## config.mk

```make
export PLATFORM = ihp-sg13g2
export DESIGN_NAME = sprite_compositor_flat
export DESIGN_NICKNAME = d
export VERILOG_FILES = /design/src/rtl/sprite_pkg.sv /design/src/rtl/sprite_compositor_if.sv /design/src/rtl/sprite_hit.sv /design/src/rtl/sprite_compositor.sv /design/src/flat_wrapper.sv
export SDC_FILE = /design/constraint.sdc
export NUM_CORES = 1
export LEC_CHECK = 0
export BUFFER_PORTS_ARGS = -buffer_cell sg13g2_buf_2
export CAP_MARGIN = 25
export CORE_ASPECT_RATIO = 0.5
export CORE_MARGIN = 24
export CORE_UTILIZATION = 35
export DETAILED_ROUTE_END_ITERATION = 10
export PLACE_DENSITY = 0.48
export SLEW_MARGIN = 0
export SYNTH_ARGS = -nofsm -noshare
export SYNTH_HDL_FRONTEND = slang
export SYNTH_HIERARCHICAL = 1
export SYNTH_SLANG_ARGS = --single-unit
```

## constraint.sdc

```tcl
create_clock -name clk -period 10.8 [get_ports clk]
set_input_delay 1.62 -clock clk [delete_from_list [all_inputs] [get_ports clk]]
set_output_delay 1.62 -clock clk [all_outputs]
set_load 0.02 [all_outputs]
```

## src/rtl/sprite_pkg.sv

```systemverilog
// sprite_pkg: shared types and default constants for the sprite compositor.
//   enemy_cfg_t - one enemy layer's configuration {x, y, color, alive}
//   DEF_*       - default geometry and colour constants
//   idx_width() - width of an index into n entries (minimum 1)
// The enemy_cfg_t field widths are the compositor's default coordinate and
// colour widths; instances must keep COORD_W/COLOR_W at these values.
package sprite_pkg;

  localparam int DEF_COORD_W = 10;
  localparam int DEF_COLOR_W = 24;
  localparam int DEF_SPR_W   = 32;
  localparam int DEF_SPR_H   = 32;

  localparam logic [DEF_COLOR_W-1:0] DEF_BG_COLOR     = 24'hABFFFB;
  localparam logic [DEF_COLOR_W-1:0] DEF_PLAYER_COLOR = 24'h0000FF;

  typedef struct packed {
    logic [DEF_COORD_W-1:0] x;
    logic [DEF_COORD_W-1:0] y;
    logic [DEF_COLOR_W-1:0] color;
    logic                   alive;
  } enemy_cfg_t;

  function automatic int idx_width(input int n);
    return (n > 1) ? $clog2(n) : 1;
  endfunction

endpackage

```

## src/rtl/sprite_compositor_if.sv

```systemverilog
// sprite_compositor_if: pixel stream, player position, enemy config port and
// composed outputs of the sprite compositor.
//   master: drives pixel_x/y, pixel_valid, frame_start, player_x/y, cfg_*;
//           receives rgb, rgb_valid, hit_mask, hit_valid
//   slave : the compositor side (mirror of master)
// Flow control: there is no valid/ready pair. pixel_valid qualifies the pixel
// each cycle, cfg_we qualifies a config write each cycle, and the compositor
// accepts every cycle unconditionally (no stall, no backpressure). rgb_valid
// and hit_valid are likewise one-cycle qualifiers with no acknowledge.
interface sprite_compositor_if
  import sprite_pkg::*;
#(
  parameter int N_ENEMIES = 3,
  parameter int COORD_W   = DEF_COORD_W,
  parameter int COLOR_W   = DEF_COLOR_W,
  parameter int IDX_W     = idx_width(N_ENEMIES)
);

  logic [COORD_W-1:0]   pixel_x;
  logic [COORD_W-1:0]   pixel_y;
  logic                 pixel_valid;
  logic                 frame_start;
  logic [COORD_W-1:0]   player_x;
  logic [COORD_W-1:0]   player_y;
  logic                 cfg_we;
  logic [IDX_W-1:0]     cfg_idx;
  logic [COORD_W-1:0]   cfg_x;
  logic [COORD_W-1:0]   cfg_y;
  logic [COLOR_W-1:0]   cfg_color;
  logic                 cfg_alive;
  logic [COLOR_W-1:0]   rgb;
  logic                 rgb_valid;
  logic [N_ENEMIES-1:0] hit_mask;
  logic                 hit_valid;

  modport master (
    output pixel_x, pixel_y, pixel_valid, frame_start, player_x, player_y,
           cfg_we, cfg_idx, cfg_x, cfg_y, cfg_color, cfg_alive,
    input  rgb, rgb_valid, hit_mask, hit_valid
  );

  modport slave (
    input  pixel_x, pixel_y, pixel_valid, frame_start, player_x, player_y,
           cfg_we, cfg_idx, cfg_x, cfg_y, cfg_color, cfg_alive,
    output rgb, rgb_valid, hit_mask, hit_valid
  );

endinterface

```

## src/rtl/sprite_hit.sv

```systemverilog
// sprite_hit: combinational rectangle test for one sprite layer.
//   x, y   - sprite top-left corner
//   px, py - pixel under test
//   hit    - pixel lies inside the SPR_W x SPR_H box
// The far edge is computed one bit wider than the coordinates so sprites
// near the right/bottom border clip instead of wrapping to 0.
module sprite_hit #(
  parameter int COORD_W = 10,
  parameter int SPR_W   = 32,
  parameter int SPR_H   = 32
) (
  input  logic [COORD_W-1:0] x,
  input  logic [COORD_W-1:0] y,
  input  logic [COORD_W-1:0] px,
  input  logic [COORD_W-1:0] py,
  output logic               hit
);

  localparam logic [COORD_W:0] W_EXT = (COORD_W+1)'(SPR_W);
  localparam logic [COORD_W:0] H_EXT = (COORD_W+1)'(SPR_H);

  logic [COORD_W:0] x_end;
  logic [COORD_W:0] y_end;

  assign x_end = {1'b0, x} + W_EXT;
  assign y_end = {1'b0, y} + H_EXT;

  assign hit = (px >= x) && ({1'b0, px} < x_end) &&
               (py >= y) && ({1'b0, py} < y_end);

endmodule

```

## src/rtl/sprite_compositor.sv

```systemverilog
// sprite_compositor: layered pixel compositor (background, player, enemies).
//   clk, rst - clock; asynchronous active-high reset
//   bus      - sprite_compositor_if.slave: pixel stream and player position in,
//              enemy config writes in, rgb/rgb_valid and hit_mask/hit_valid out
// Pipeline: stage 0 registers the pixel and commits shadow->active config on
// frame_start; stage 1 registers layer hits and the chosen colour; stage 2
// drives rgb and accumulates player/enemy collisions for the frame.
module sprite_compositor
  import sprite_pkg::*;
#(
  parameter int                N_ENEMIES    = 3,
  parameter int                COORD_W      = DEF_COORD_W,
  parameter int                COLOR_W      = DEF_COLOR_W,
  parameter int                SPR_W        = DEF_SPR_W,
  parameter int                SPR_H        = DEF_SPR_H,
  parameter logic [COLOR_W-1:0] BG_COLOR     = DEF_BG_COLOR,
  parameter logic [COLOR_W-1:0] PLAYER_COLOR = DEF_PLAYER_COLOR
) (
  input logic                clk,
  input logic                rst,
  sprite_compositor_if.slave bus
);

  // ---------------- enemy config: shadow and active banks ----------------
  enemy_cfg_t shadow [N_ENEMIES];
  enemy_cfg_t active [N_ENEMIES];
  enemy_cfg_t wr_cfg;
  logic       cfg_ok;

  assign wr_cfg = '{x: bus.cfg_x, y: bus.cfg_y, color: bus.cfg_color,
                    alive: bus.cfg_alive};
  assign cfg_ok = bus.cfg_we && (int'(bus.cfg_idx) < N_ENEMIES);

  // The commit reads shadow before a same-cycle write lands, so a write
  // coinciding with frame_start only takes effect at the following frame.
  always_ff @(posedge clk or posedge rst) begin
    if (rst) begin
      for (int i = 0; i < N_ENEMIES; i++) begin
        shadow[i] <= '0;
        active[i] <= '0;
      end
    end else begin
      if (bus.frame_start) begin
        for (int i = 0; i < N_ENEMIES; i++) active[i] <= shadow[i];
      end
      if (cfg_ok) shadow[bus.cfg_idx] <= wr_cfg;
    end
  end

  // ---------------- stage 0: pixel and player registers ----------------
  logic [COORD_W-1:0] s0_px, s0_py, s0_plx, s0_ply;
  logic               s0_valid, s0_fs;

  always_ff @(posedge clk or posedge rst) begin
    if (rst) begin
      s0_px    <= '0;
      s0_py    <= '0;
      s0_plx   <= '0;
      s0_ply   <= '0;
      s0_valid <= 1'b0;
      s0_fs    <= 1'b0;
    end else begin
      s0_px    <= bus.pixel_x;
      s0_py    <= bus.pixel_y;
      s0_plx   <= bus.player_x;
      s0_ply   <= bus.player_y;
      s0_valid <= bus.pixel_valid;
      s0_fs    <= bus.frame_start;
    end
  end

  // ---------------- layer hit tests against the active set ----------------
  logic [N_ENEMIES-1:0] e_rect, e_alive, e_hit;
  logic                 p_hit;

  for (genvar i = 0; i < N_ENEMIES; i++) begin : g_enemy
    sprite_hit #(.COORD_W(COORD_W), .SPR_W(SPR_W), .SPR_H(SPR_H)) u_hit (
      .x  (active[i].x),
      .y  (active[i].y),
      .px (s0_px),
      .py (s0_py),
      .hit(e_rect[i])
    );
    assign e_alive[i] = active[i].alive;
  end

  sprite_hit #(.COORD_W(COORD_W), .SPR_W(SPR_W), .SPR_H(SPR_H)) u_player_hit (
    .x  (s0_plx),
    .y  (s0_ply),
    .px (s0_px),
    .py (s0_py),
    .hit(p_hit)
  );

  assign e_hit = e_rect & e_alive;

  // Priority mux: ascending loop so the highest-index enemy wins, then the
  // player, then background. The colour is resolved here and carried down
  // the pipe so a later commit cannot recolour an in-flight pixel.
  logic [COLOR_W-1:0] pix_color;

  always_comb begin
    pix_color = BG_COLOR;
    if (p_hit) pix_color = PLAYER_COLOR;
    for (int i = 0; i < N_ENEMIES; i++) begin
      if (e_hit[i]) pix_color = active[i].color;
    end
  end

  // ---------------- stage 1: hits, colour, tags ----------------
  logic [N_ENEMIES-1:0] s1_ehit;
  logic                 s1_phit, s1_valid, s1_fs;
  logic [COLOR_W-1:0]   s1_color;

  always_ff @(posedge clk or posedge rst) begin
    if (rst) begin
      s1_ehit  <= '0;
      s1_phit  <= 1'b0;
      s1_valid <= 1'b0;
      s1_fs    <= 1'b0;
      s1_color <= '0;
    end else begin
      s1_ehit  <= e_hit;
      s1_phit  <= p_hit;
      s1_valid <= s0_valid;
      s1_fs    <= s0_fs;
      s1_color <= pix_color;
    end
  end

  // ---------------- stage 2: output and collision accumulation ----------------
  logic [N_ENEMIES-1:0] overlap, acc, hit_mask_q;
  logic [COLOR_W-1:0]   rgb_q;
  logic                 rgb_valid_q, hit_valid_q;

  assign overlap = s1_valid ? (s1_ehit & {N_ENEMIES{s1_phit}}) : '0;

  // A frame_start pixel reports the finished frame and seeds the new one
  // with its own overlap.
  always_ff @(posedge clk or posedge rst) begin
    if (rst) begin
      rgb_q       <= '0;
      rgb_valid_q <= 1'b0;
      hit_mask_q  <= '0;
      hit_valid_q <= 1'b0;
      acc         <= '0;
    end else begin
      rgb_q       <= s1_valid ? s1_color : '0;
      rgb_valid_q <= s1_valid;
      hit_valid_q <= s1_fs;
      if (s1_fs) begin
        hit_mask_q <= acc;
        acc        <= overlap;
      end else begin
        acc <= acc | overlap;
      end
    end
  end

  assign bus.rgb       = rgb_q;
  assign bus.rgb_valid = rgb_valid_q;
  assign bus.hit_mask  = hit_mask_q;
  assign bus.hit_valid = hit_valid_q;

endmodule

```

## src/flat_wrapper.sv

```systemverilog
// flat-port wrapper written by rule: the top's interface ports become plain ports
module sprite_compositor_flat import sprite_pkg::*;
#(
  parameter int                N_ENEMIES    = 3,
  parameter int                COORD_W      = DEF_COORD_W,
  parameter int                COLOR_W      = DEF_COLOR_W,
  parameter int                SPR_W        = DEF_SPR_W,
  parameter int                SPR_H        = DEF_SPR_H,
  parameter logic [COLOR_W-1:0] BG_COLOR     = DEF_BG_COLOR,
  parameter logic [COLOR_W-1:0] PLAYER_COLOR = DEF_PLAYER_COLOR
)
  (clk, rst, bus_pixel_x, bus_pixel_y, bus_pixel_valid, bus_frame_start, bus_player_x, bus_player_y, bus_cfg_we, bus_cfg_idx, bus_cfg_x, bus_cfg_y, bus_cfg_color, bus_cfg_alive, bus_rgb, bus_rgb_valid, bus_hit_mask, bus_hit_valid);
  sprite_compositor_if #(.N_ENEMIES(N_ENEMIES), .COORD_W(COORD_W), .COLOR_W(COLOR_W)) bus_i ();
  input logic clk;
  input logic rst;
  input wire logic [$bits(bus_i.pixel_x)-1:0] bus_pixel_x;
  input wire logic [$bits(bus_i.pixel_y)-1:0] bus_pixel_y;
  input wire logic [$bits(bus_i.pixel_valid)-1:0] bus_pixel_valid;
  input wire logic [$bits(bus_i.frame_start)-1:0] bus_frame_start;
  input wire logic [$bits(bus_i.player_x)-1:0] bus_player_x;
  input wire logic [$bits(bus_i.player_y)-1:0] bus_player_y;
  input wire logic [$bits(bus_i.cfg_we)-1:0] bus_cfg_we;
  input wire logic [$bits(bus_i.cfg_idx)-1:0] bus_cfg_idx;
  input wire logic [$bits(bus_i.cfg_x)-1:0] bus_cfg_x;
  input wire logic [$bits(bus_i.cfg_y)-1:0] bus_cfg_y;
  input wire logic [$bits(bus_i.cfg_color)-1:0] bus_cfg_color;
  input wire logic [$bits(bus_i.cfg_alive)-1:0] bus_cfg_alive;
  output wire logic [$bits(bus_i.rgb)-1:0] bus_rgb;
  output wire logic [$bits(bus_i.rgb_valid)-1:0] bus_rgb_valid;
  output wire logic [$bits(bus_i.hit_mask)-1:0] bus_hit_mask;
  output wire logic [$bits(bus_i.hit_valid)-1:0] bus_hit_valid;
  assign bus_i.pixel_x = bus_pixel_x;
  assign bus_i.pixel_y = bus_pixel_y;
  assign bus_i.pixel_valid = bus_pixel_valid;
  assign bus_i.frame_start = bus_frame_start;
  assign bus_i.player_x = bus_player_x;
  assign bus_i.player_y = bus_player_y;
  assign bus_i.cfg_we = bus_cfg_we;
  assign bus_i.cfg_idx = bus_cfg_idx;
  assign bus_i.cfg_x = bus_cfg_x;
  assign bus_i.cfg_y = bus_cfg_y;
  assign bus_i.cfg_color = bus_cfg_color;
  assign bus_i.cfg_alive = bus_cfg_alive;
  assign bus_rgb = bus_i.rgb;
  assign bus_rgb_valid = bus_i.rgb_valid;
  assign bus_hit_mask = bus_i.hit_mask;
  assign bus_hit_valid = bus_i.hit_valid;
  sprite_compositor #(.N_ENEMIES(N_ENEMIES), .COORD_W(COORD_W), .COLOR_W(COLOR_W), .SPR_W(SPR_W), .SPR_H(SPR_H), .BG_COLOR(BG_COLOR), .PLAYER_COLOR(PLAYER_COLOR)) u_core (.clk(clk), .rst(rst), .bus(bus_i));
endmodule
```

==> run_results.csv, run 1 <==
group,metric,value,unit
timing,grt_setup_unrepaired,"false",
global_route,globalRouteOverflowTotal,0,
cts,holdBufCountCts,0,
status,status,"finished clean",
cts,count_of_h_tree_levels_built_during_cts,3,
floorplan,pin_count,121,
floorplan,number_of_tapcells,0,
cts,clock_path_buffers,3,
timing,worstMarginPinSlew,0.542,ns
yosys,yosys_warnings,8,
worst_setup_path,r2r-end,"u_core/s1_color[12]",
layout,postLayoutCellArea,34000,µm²
detailed_routing,wirelength,55800,µm
floorplan,initial_core_util,35.7,%
timing,hold_viol_final,0,
layout,antenna_cells_inserted,0,
worst_setup_path,arrival,3.65,ns
worst_setup_path,timing.critical_path.max_delay_family,"buffers and inverters",
placement,port_buffers,120,
global_route,track_usage,6.05,%
hold_path,timing.hold.worst.start,"u_core/s0_fs",
yosys,synth.distinct_cells,36,
cts,clock-sinks,374,
layout,most-common-layout-cells,"sg13g2_dfrbpq_1 (374), sg13g2_mux2_1 (261), sg13g2_buf_1 (146)",
detailed_routing,drtPass1Iterations,4,
detailed_routing,routed_via_count,10800,
detailed_routing,route.detailed.wl_per_inst,34.0,µm
floorplan,die_h,256,µm
worst_setup_path,critical_path_cell_by_cell,"buf_2 > inv_1 > buf_1 > buf_1 > buf_1 > buf_1 > buf_1 > buf_1 > buf_1 > buf_1",
yosys,ys_seq_area_share,60.4,%
timing,relSlewSlack,78.4,%
worst_setup_path,start_kind,"input port",
detailed_routing,metal3WireLength,25100,µm
job,drv_cap,0,
worst_setup_path,worst-endpoint-required,10.89,ns
worst_setup_path,critical_path.max_fanout,8,
placement,placement.cell_area,31400,µm²
timing,post-route-period-util,33.0,%
hold_path,min_path_cells,0,
cts,cts_root_buffer,"sg13g2_buf_16",
timing,post-route-min-period,3.56,ns
worst_setup_path,timing.setup.critical_path_class,"in -> async",
timing,finalClockSkew,0.00826,ns
yosys,synthesis.nets,1453,
global_route,maximum_number_of_pins_on_one_net_before_global_route_repair,9,
hold_path,hold_path.class,"reg -> reg",
timing,fanout_violations,0,
cts,clk-insertion-delay-late,0.28,ns
floorplan,die_w,464,µm
global_route,antenna_violations_before_repair,0,
yosys,yosys_most_used_dff,"sg13g2_dfrbpq_1",
cts,clock_tree_from_tritoncts,"built",
timing,maxClockFrequency,281,MHz
detailed_routing,route.detailed.drc,0,
hold_path,worstHoldEndpoint,"u_core/s1_fs",
yosys,synth.largest_area_cell,"sg13g2_dfrbpq_1",
cts,postCtsResizedCells,0,
worst_setup_path,nature_of_the_critical_path_endpoint,"asynchronous set/reset pin",
detailed_routing,route.metal4.wl,931,µm
timing,setup_slack,7.24,ns
layout,final_common_cell,"sg13g2_dfrbpq_1",
worst_setup_path,critPathMostFrequentCell,"sg13g2_buf_1",
yosys,yosys_register_bits,374,
cts,post-cts-setup-buffers,0,
timing,setup-tns-final,0,ns
layout,fillCellCount,4973,
worst_setup_path,worst-r2r-setup-slack,8.09,ns
cts,cts.reportedPaths.clkPinSlew,0.03,ns
yosys,synth.top_cells.by_area,"sg13g2_dfrbpq_1 (60%), sg13g2_mux2_1 (16%), sg13g2_o21ai_1 (2.8%), sg13g2_nand2_1 (2.1%), sg13g2_a221oi_1 (2.0%)",
placement,place_ws,6.85,ns
floorplan,placement_rows,54,
placement,gpl.final_weighted_congestion,0.478,
worst_setup_path,crit_path_max_incr_delay,0.25,ns
global_route,grt_first_pass_wirelength,85100,µm
yosys,yosys.area.top_type_share,60.4,%
layout,layout.nets,1732,
power,total_leakage_power,3430,nW
worst_setup_path,timing.reg2reg.worst_path_depth,15,
detailed_routing,viasPerCell,6.61,
detailed_routing,wl_metal2,29800,µm
worst_setup_path,critical_path_buf_inv_count,10,
timing,finalMaxSlewViolations,0,
layout,post_route_cells_drive_above_1_share,12.4,%
timing,timing.final.setup_violations,0,
placement,dp_hpwl,42600,µm
global_route,grt_pass1_vias,11500,
power,max-vdd-ir-drop,1.43,mV
cts,cts-buffers-inserted,56,
yosys,synth.avg_cell_area,22.3,µm²
detailed_routing,detailedRoute.firstIterationViolations,543,
layout,areaGrowthSynthToFinish,12.2,%
worst_setup_path,timing.critical_path.slowest_stage_cell,"sg13g2_buf_1",
floorplan,core,84900,µm²
worst_setup_path,timing.rr.start,"u_core/s0_py[8]",
yosys,postSynthCellCount,1361,
power,power_per_cell_area,111,nW/µm²
detailed_routing,route.antenna.remaining_nets,0,
yosys,synth_area,30300,µm²
floorplan,dieArea,119000,µm²
==> worst max-delay path by stage <==
stage / start / endpoint / slack (ns) / cells past startpoint
after detailed placement: rst / u_core/shadow[126] / 6.85 / 10
after floorplan: rst / u_core/acc[0] / 2.68 / 1
after CTS: rst / u_core/s0_py[9] / 7.19 / 10
final: rst / u_core/s0_ply[9] / 7.24 / 10
after global routing: rst / u_core/shadow[80] / 7.04 / 10
after global placement: rst / u_core/shadow[126] / 6.94 / 10
==> Yosys cell counts (16+ instances only) <==
cell type and count:
sg13g2_a22oi_1 43, sg13g2_nand3_1 16, sg13g2_inv_1 65, sg13g2_nand2_1 88
sg13g2_nand2b_1 65, sg13g2_a21oi_1 40, sg13g2_a221oi_1 42, sg13g2_mux2_1 261
sg13g2_o21ai_1 94, sg13g2_buf_2 16, sg13g2_dfrbpq_1 374, sg13g2_nor2b_1 40
sg13g2_and2_1 32, sg13g2_nor2_1 65
==> registers in the layout (all words and copies together) (netlist names), 3 cells and up <==
name	count
u_core/acc	3
u_core/active	135
u_core/bus.hit_mask	3
u_core/bus.rgb	24
u_core/s0_plx	10
u_core/s0_ply	10
u_core/s0_px	10
u_core/s0_py	10
u_core/s1_color	24
u_core/s1_ehit	3
u_core/shadow	135
==> cells by family (layout without fill, tap and decap cells) <==
| group | after synthesis | after routing | share of synthesized area [%] |
|---|---|---|---|
| buf+inv | 113 | 392 | 4.71 |
| simple gates | 381 | 381 | 11.1 |
| compound gates | 232 | 232 | 8.15 |
| mux | 261 | 261 | 15.6 |
| flops | 374 | 374 | 60.4 |
==> area by class of cell <==
type                       instances  area (µm²)  share of cell area [%]
sequential                       374       18300                    53.8
multi-input combinational        874       10600                    31.1
clock buffer                      57        2590                    7.60
timing repair buffer             266        2150                    6.31
inverter                          68         390                    1.15
clock inverter                     1        7.26                  0.0213
==> layer usage <==
metal,GRT usage [%],up-vias,part of all wire [%]
Metal1,-,5660,-
Metal2,14.6,4972,53
Metal3,9.99,215,45
Metal4,0.0389,0,1.7
Metal5,0,-,0
==> worst reg2reg max path, stage by stage, from the launching register on <==
cell,delay [ns]
sg13g2_dfrbpq_1,0.25
sg13g2_buf_1,0.20
sg13g2_buf_1,0.18
sg13g2_nand2b_1,0.13
sg13g2_and2_1,0.10
sg13g2_o21ai_1,0.11
sg13g2_nor3_1,0.09
sg13g2_or4_1,0.18
sg13g2_or3_1,0.16
sg13g2_a21oi_2,0.12
sg13g2_nand2_2,0.21
sg13g2_inv_4,0.08
sg13g2_buf_1,0.16
sg13g2_nor3_2,0.16
sg13g2_buf_1,0.20
sg13g2_a221oi_1,0.20
==> metrics by stage <==
step | total power [W] | cells | util, % | hold slack, ns
after floorplan | 0.00255 | 1361 | - | 0.184
after global placement | 0.00261 | 1582 | 37.0 | 0.188
after detailed placement | 0.00262 | 1582 | 37.0 | 0.188
after CTS | 0.00380 | 1640 | 40.1 | 0.189
after global routing | 0.00391 | 1640 | 40.1 | 0.196
final | 0.00378 | 1640 | 40.1 | 0.190
==> report_power, final <==
part | switching [W] | internal, W
Clock | 0.000401 | 0.000768
Sequential | 0.000104 | 0.00214
Combinational | 0.000163 | 0.000197
Total | 0.000668 | 0.00311
Note: power is estimated with default switching activity, not from simulation.
==> inputs of run 2 (changes only) <==
Clock period 10.8 ns to 3.45 ns, I/O delays scaled along.
==> run 2 against run 1 <==
Net effect: sequential share of layout area barely moved; register-to-register slack got worse by 7.0 ns; final area barely moved; sequential cell count did not move; wire length rose by 2.4%; combinational power rose to 3.2 times the previous value; clock power rose to 3.1 times the previous value; die area did not move; first-iteration DRC count fell by 1.7%; final cell count fell by 0.12%; critical endpoint is now u_core/s1_color[11]; highest routed layer is now Metal5.
==> run_results.csv, run 2 (synthesized netlist as in run 1, its figures left out) <==
group,metric,value,unit
status,status,"finished clean",
timing,setup_slack,1.11,ns
hold_path,hold_path.class,"reg -> reg",
floorplan,number_of_tapcells,0,
floorplan,core,84900,µm²
global_route,track_usage,6.22,%
timing,grt_setup_unrepaired,"false",
detailed_routing,route.detailed.wl_per_inst,34.9,µm
timing,relSlewSlack,76.4,%
worst_setup_path,timing.setup.critical_path_class,"reg -> reg",
cts,clock_tree_from_tritoncts,"built",
worst_setup_path,worst-endpoint-required,3.57,ns
layout,top_regs,"u_core/active (135), u_core/shadow (135)",
cts,post-cts-setup-buffers,0,
worst_setup_path,nature_of_the_critical_path_endpoint,"register",
cts,cts_root_buffer,"sg13g2_buf_16",
power,total_leakage_power,3430,nW
layout,antenna_cells_inserted,0,
placement,dp_hpwl,44300,µm
global_route,globalRouteOverflowTotal,0,
floorplan,pin_count,121,
detailed_routing,route.antenna.remaining_nets,0,
timing,maxClockFrequency,428,MHz
detailed_routing,viasPerCell,6.65,
layout,post_route_cells_drive_above_1_share,12.8,%
cts,count_of_h_tree_levels_built_during_cts,3,
cts,clock_path_buffers,3,
cts,cts-buffers-inserted,56,
worst_setup_path,timing.critical_path.slowest_stage_cell,"sg13g2_dfrbpq_1",
timing,worstMarginPinSlew,0.593,ns
floorplan,placement_rows,54,
worst_setup_path,critical_path_cell_by_cell,"buf_1 > buf_1 > inv_1 > o21ai_1 > a22oi_1 > a221oi_1 > or4_1 > or3_1 > a21oi_2 > nand2_2 > inv_8 > buf_1 > buf_1 > nand2_1 > a221oi_1",
cts,cts.reportedPaths.clkPinSlew,0.03,ns
placement,gpl.final_weighted_congestion,0.498,
floorplan,initial_core_util,35.7,%
detailed_routing,routed_via_count,10900,
global_route,maximum_number_of_pins_on_one_net_before_global_route_repair,9,
worst_setup_path,arrival,2.46,ns
placement,port_buffers,120,
detailed_routing,drtPass1Iterations,4,
layout,most-common-layout-cells,"sg13g2_dfrbpq_1 (374), sg13g2_mux2_1 (261), sg13g2_buf_1 (139)",
timing,setup-tns-final,0,ns
layout,final_common_cell,"sg13g2_dfrbpq_1",
floorplan,dieArea,119000,µm²
worst_setup_path,critical_path.max_fanout,8,
timing,timing.final.setup_violations,0,
floorplan,die_h,256,µm
global_route,grt_pass1_vias,11600,
timing,hold_viol_final,0,
cts,clock-sinks,374,
floorplan,die_w,464,µm
layout,areaGrowthSynthToFinish,12.2,%
timing,fanout_violations,0,
cts,clk-insertion-delay-late,0.28,ns
timing,post-route-period-util,67.8,%
power,power_per_cell_area,348,nW/µm²
timing,post-route-min-period,2.34,ns
worst_setup_path,crit_path_max_incr_delay,0.23,ns
worst_setup_path,critPathMostFrequentCell,"sg13g2_buf_1",
job,drv_cap,0,
power,max-vdd-ir-drop,3.57,mV
detailed_routing,detailedRoute.firstIterationViolations,534,
timing,finalMaxSlewViolations,0,
detailed_routing,wirelength,57100,µm
global_route,grt_first_pass_wirelength,87200,µm
worst_setup_path,start_kind,"register",
cts,holdBufCountCts,0,
detailed_routing,route.detailed.drc,0,
timing,finalClockSkew,0.0101,ns
cts,postCtsResizedCells,0,
layout,layout.nets,1730,
placement,place_ws,1.13,ns
global_route,antenna_violations_before_repair,0,
run 2: layer usage:
layer,part of all wire [%],vias up,wire length (µm),global-route usage (%)
Metal1,-,5659,-,-
Metal4,2.5,2,1430,0.149
Metal5,0.0018,-,1,0
Metal3,45,285,25600,10.3
Metal2,53,4951,30100,14.9
run 2: metrics by stage:
stage                     total power [W]  area [µm²]  instances  util [%]  hold WS [ns]
after detailed placement          0.00824       31500       1580      37.0         0.184
final                              0.0118       34000       1638      40.1         0.191
after global routing               0.0123       34000       1638      40.1         0.200
after global placement            0.00820       31500       1580      37.0         0.186
after CTS                          0.0119       34000       1638      40.1         0.191
after floorplan                   0.00786       30300       1361         -         0.184
run 2: final cells by class:
class                      instances  area (µm²)
inverter                          68         396
fill                            4985       50900
clock inverter                     1        7.26
clock buffer                      57        2590
sequential                       374       18300
multi-input combinational        874       10600
timing repair buffer             264        2150
run 2: critical path: cells and delay by family (launching register included):
family / cells / cell delay, ns
buffers and inverters: 6 / 0.78
AND/OR/NAND/NOR: 4 / 0.60
AO/OA/AOI/OAI: 5 / 0.56
flip-flops: 1 / 0.23
run 2: where the power goes:
group          switching (W)  internal (W)
Combinational       0.000525      0.000618
Sequential          0.000333       0.00671
Clock                0.00125       0.00240
Total                0.00211       0.00973
run 2: final timing paths:
check	startpoint	to	slack (ns)	cells past startpoint
worst min-delay path	u_core/s0_fs	u_core/s1_fs	0.19	0
worst min register to register	u_core/s0_fs	u_core/s1_fs	0.19	0
worst max-delay path	u_core/s0_py[6]	u_core/s1_color[11]	1.11	15
min in group asynchronous	rst	u_core/active[117]	0.70	3
worst max register to register	u_core/s0_py[6]	u_core/s1_color[11]	1.11	15
max in group asynchronous	rst	u_core/s1_color[22]	2.01	6
==> inputs of run 3 (changes only) <==
Settings changed: PLACE_DENSITY 0.48 to 0.5.
Clock period 3.45 ns to 2.1 ns, I/O delays scaled along.
==> run 3 against run 2 <==
Net effect: sequential power increased by 65%; sequential share of layout area is 0.76 points lower; power is 65% higher; global-route usage is essentially flat; first-iteration DRC count fell by 18%; combinational power up 68%; critical path depth shrank 1; non-clock buffer count grew 49; final cell count rose by 3.0%; sequential cell count did not move; critical path type unchanged; largest power group unchanged; highest routed layer unchanged.
==> run_results.csv, run 3 (synthesized netlist as in run 1, its figures left out) <==
group,metric,value,unit
layout,layout.nets,1779,
floorplan,number_of_tapcells,0,
cts,cts-buffers-inserted,56,
floorplan,dieArea,119000,µm²
layout,areaGrowthSynthToFinish,13.9,%
layout,top_regs,"u_core/active (135), u_core/shadow (135)",
detailed_routing,routed_via_count,11000,
power,total_leakage_power,3400,nW
timing,fanout_violations,0,
timing,hold_viol_final,0,
floorplan,die_h,256,µm
worst_setup_path,start_kind,"register",
worst_setup_path,critical_path.max_fanout,8,
cts,cts.reportedPaths.clkPinSlew,0.03,ns
global_route,track_usage,6.22,%
worst_setup_path,worst-endpoint-required,2.24,ns
detailed_routing,route.detailed.drc,0,
floorplan,pin_count,121,
global_route,globalRoute.busiestLayer,"Metal2",
floorplan,die_w,464,µm
detailed_routing,viasPerCell,6.54,
cts,count_of_h_tree_levels_built_during_cts,3,
global_route,gr-usage-metal4,0.0212,%
layout,most-common-layout-cells,"sg13g2_dfrbpq_1 (372), sg13g2_mux2_1 (261), sg13g2_buf_1 (161)",
global_route,grt_use_metal2,15.0,%
placement,gpl.final_weighted_congestion,0.469,
power,power_per_cell_area,564,nW/µm²
cts,clock_path_buffers,3,
timing,finalClockSkew,0.00621,ns
placement,dp_hpwl,44300,µm
global_route,globalRouteOverflowTotal,0,
timing,post-route-period-util,93.4,%
cts,clock_tree_from_tritoncts,"built",
detailed_routing,drtPass1Iterations,5,
layout,final_common_cell,"sg13g2_dfrbpq_1",
timing,worstMarginPinSlew,0.663,ns
power,max-vdd-ir-drop,5.21,mV
global_route,grt_pass1_vias,11800,
detailed_routing,route.detailed.wl_per_inst,34.0,µm
cts,clk-insertion-delay-late,0.28,ns
global_route,grt.metal3_usage,10.3,%
status,status,"finished clean",
floorplan,core,84900,µm²
detailed_routing,wirelength,57400,µm
cts,cts_root_buffer,"sg13g2_buf_16",
detailed_routing,route.antenna.remaining_nets,0,
timing,finalMaxSlewViolations,0,
worst_setup_path,timing.setup.critical_path_class,"reg -> reg",
detailed_routing,detailedRoute.firstIterationViolations,437,
floorplan,initial_core_util,35.7,%
placement,port_buffers,120,
timing,final.hold.worst_slack,0.122,ns
worst_setup_path,nature_of_the_critical_path_endpoint,"register",
timing,maxClockFrequency,510,MHz
worst_setup_path,arrival,2.11,ns
cts,clock-sinks,374,
global_route,antenna_violations_before_repair,0,
layout,post_route_cells_drive_above_1_share,14.2,%
cts,holdBufCountCts,0,
global_route,maximum_number_of_pins_on_one_net_before_global_route_repair,9,
timing,grt_setup_unrepaired,"true",
global_route,grt_first_pass_wirelength,87200,µm
placement,place_ws,-0.0390,ns
timing,post-route-min-period,1.96,ns
timing,setup_slack,0.138,ns
layout,antenna_cells_inserted,0,
timing,timing.final.setup_violations,0,
job,drv_cap,0,
floorplan,placement_rows,54,
hold_path,hold_path.class,"in -> reg",
timing,relSlewSlack,73.5,%
run 3: worst max-delay path, cell delays in order (launching register included):
cell and delay (ns):
sg13g2_dfrbpq_2 0.22, sg13g2_buf_8 0.09, sg13g2_buf_2 0.11, sg13g2_nor2_1 0.07
sg13g2_a21oi_1 0.08, sg13g2_a22oi_1 0.09, sg13g2_a221oi_1 0.10, sg13g2_or4_1 0.23
sg13g2_or3_1 0.16, sg13g2_a21oi_2 0.15, sg13g2_nand2_2 0.09, sg13g2_buf_2 0.11
sg13g2_nor2_2 0.09, sg13g2_buf_4 0.14, sg13g2_a221oi_1 0.09
run 3: repair_timing:
| item | CTS | global route |
|---|---|---|
| gates resized for setup | 4 | 16 |
| setup endpoints to repair | 15 | 22 |
| pin swaps | 0 | 5 |
| setup buffers | 0 | 8 |
run 3: final cells by class:
type,count,area (µm²)
Inverter,68,403
Clock inverter,1,7.26
Sequential cell,374,18300
Timing Repair Buffer,313,2630
Multi-Input combinational cell,874,10600
Fill cell,5009,50400
Clock buffer,57,2590
run 3: metrics by stage:
step                      std cells  setup TNS [ns]  utilization [%]  power [W]  cell area (µm²)
final                          1687               0             40.7     0.0195            34500
after global routing           1687         -0.0275             40.7     0.0202            34500
after CTS                      1679               0             40.5     0.0196            34400
after detailed placement       1621          -0.286             37.5     0.0135            31800
after global placement         1620               0             37.5     0.0135            31800
after floorplan                1361               0                -     0.0129            30300
run 3: final timing paths:
kind,from,cells after the start,slack [ns],to
setup / recovery,u_core/s0_py[5],14,0.14,u_core/s1_color[19]
hold / removal,bus_player_y[8],1,0.12,u_core/s0_ply[8]
setup reg to reg,u_core/s0_py[5],14,0.14,u_core/s1_color[19]
hold reg to reg,u_core/s0_fs,0,0.19,u_core/s1_fs
max in group asynchronous,rst,6,1.10,u_core/shadow[50]
min in group asynchronous,rst,3,0.38,u_core/shadow[54]
run 3: where the power goes:
group,switching (W),internal (W)
Combinational,0.000861,0.00105
Clock,0.00207,0.00395
Sequential,0.000541,0.0110
run 3: metal layers:
metal   vias to the layer above  part of all wire [%]  routed length, µm
Metal5                        -                 0.024                 14
Metal4                        2                   1.6                939
Metal3                      200                    45              25900
Metal2                     5061                    53              30600
Metal1                     5769                     -                  -
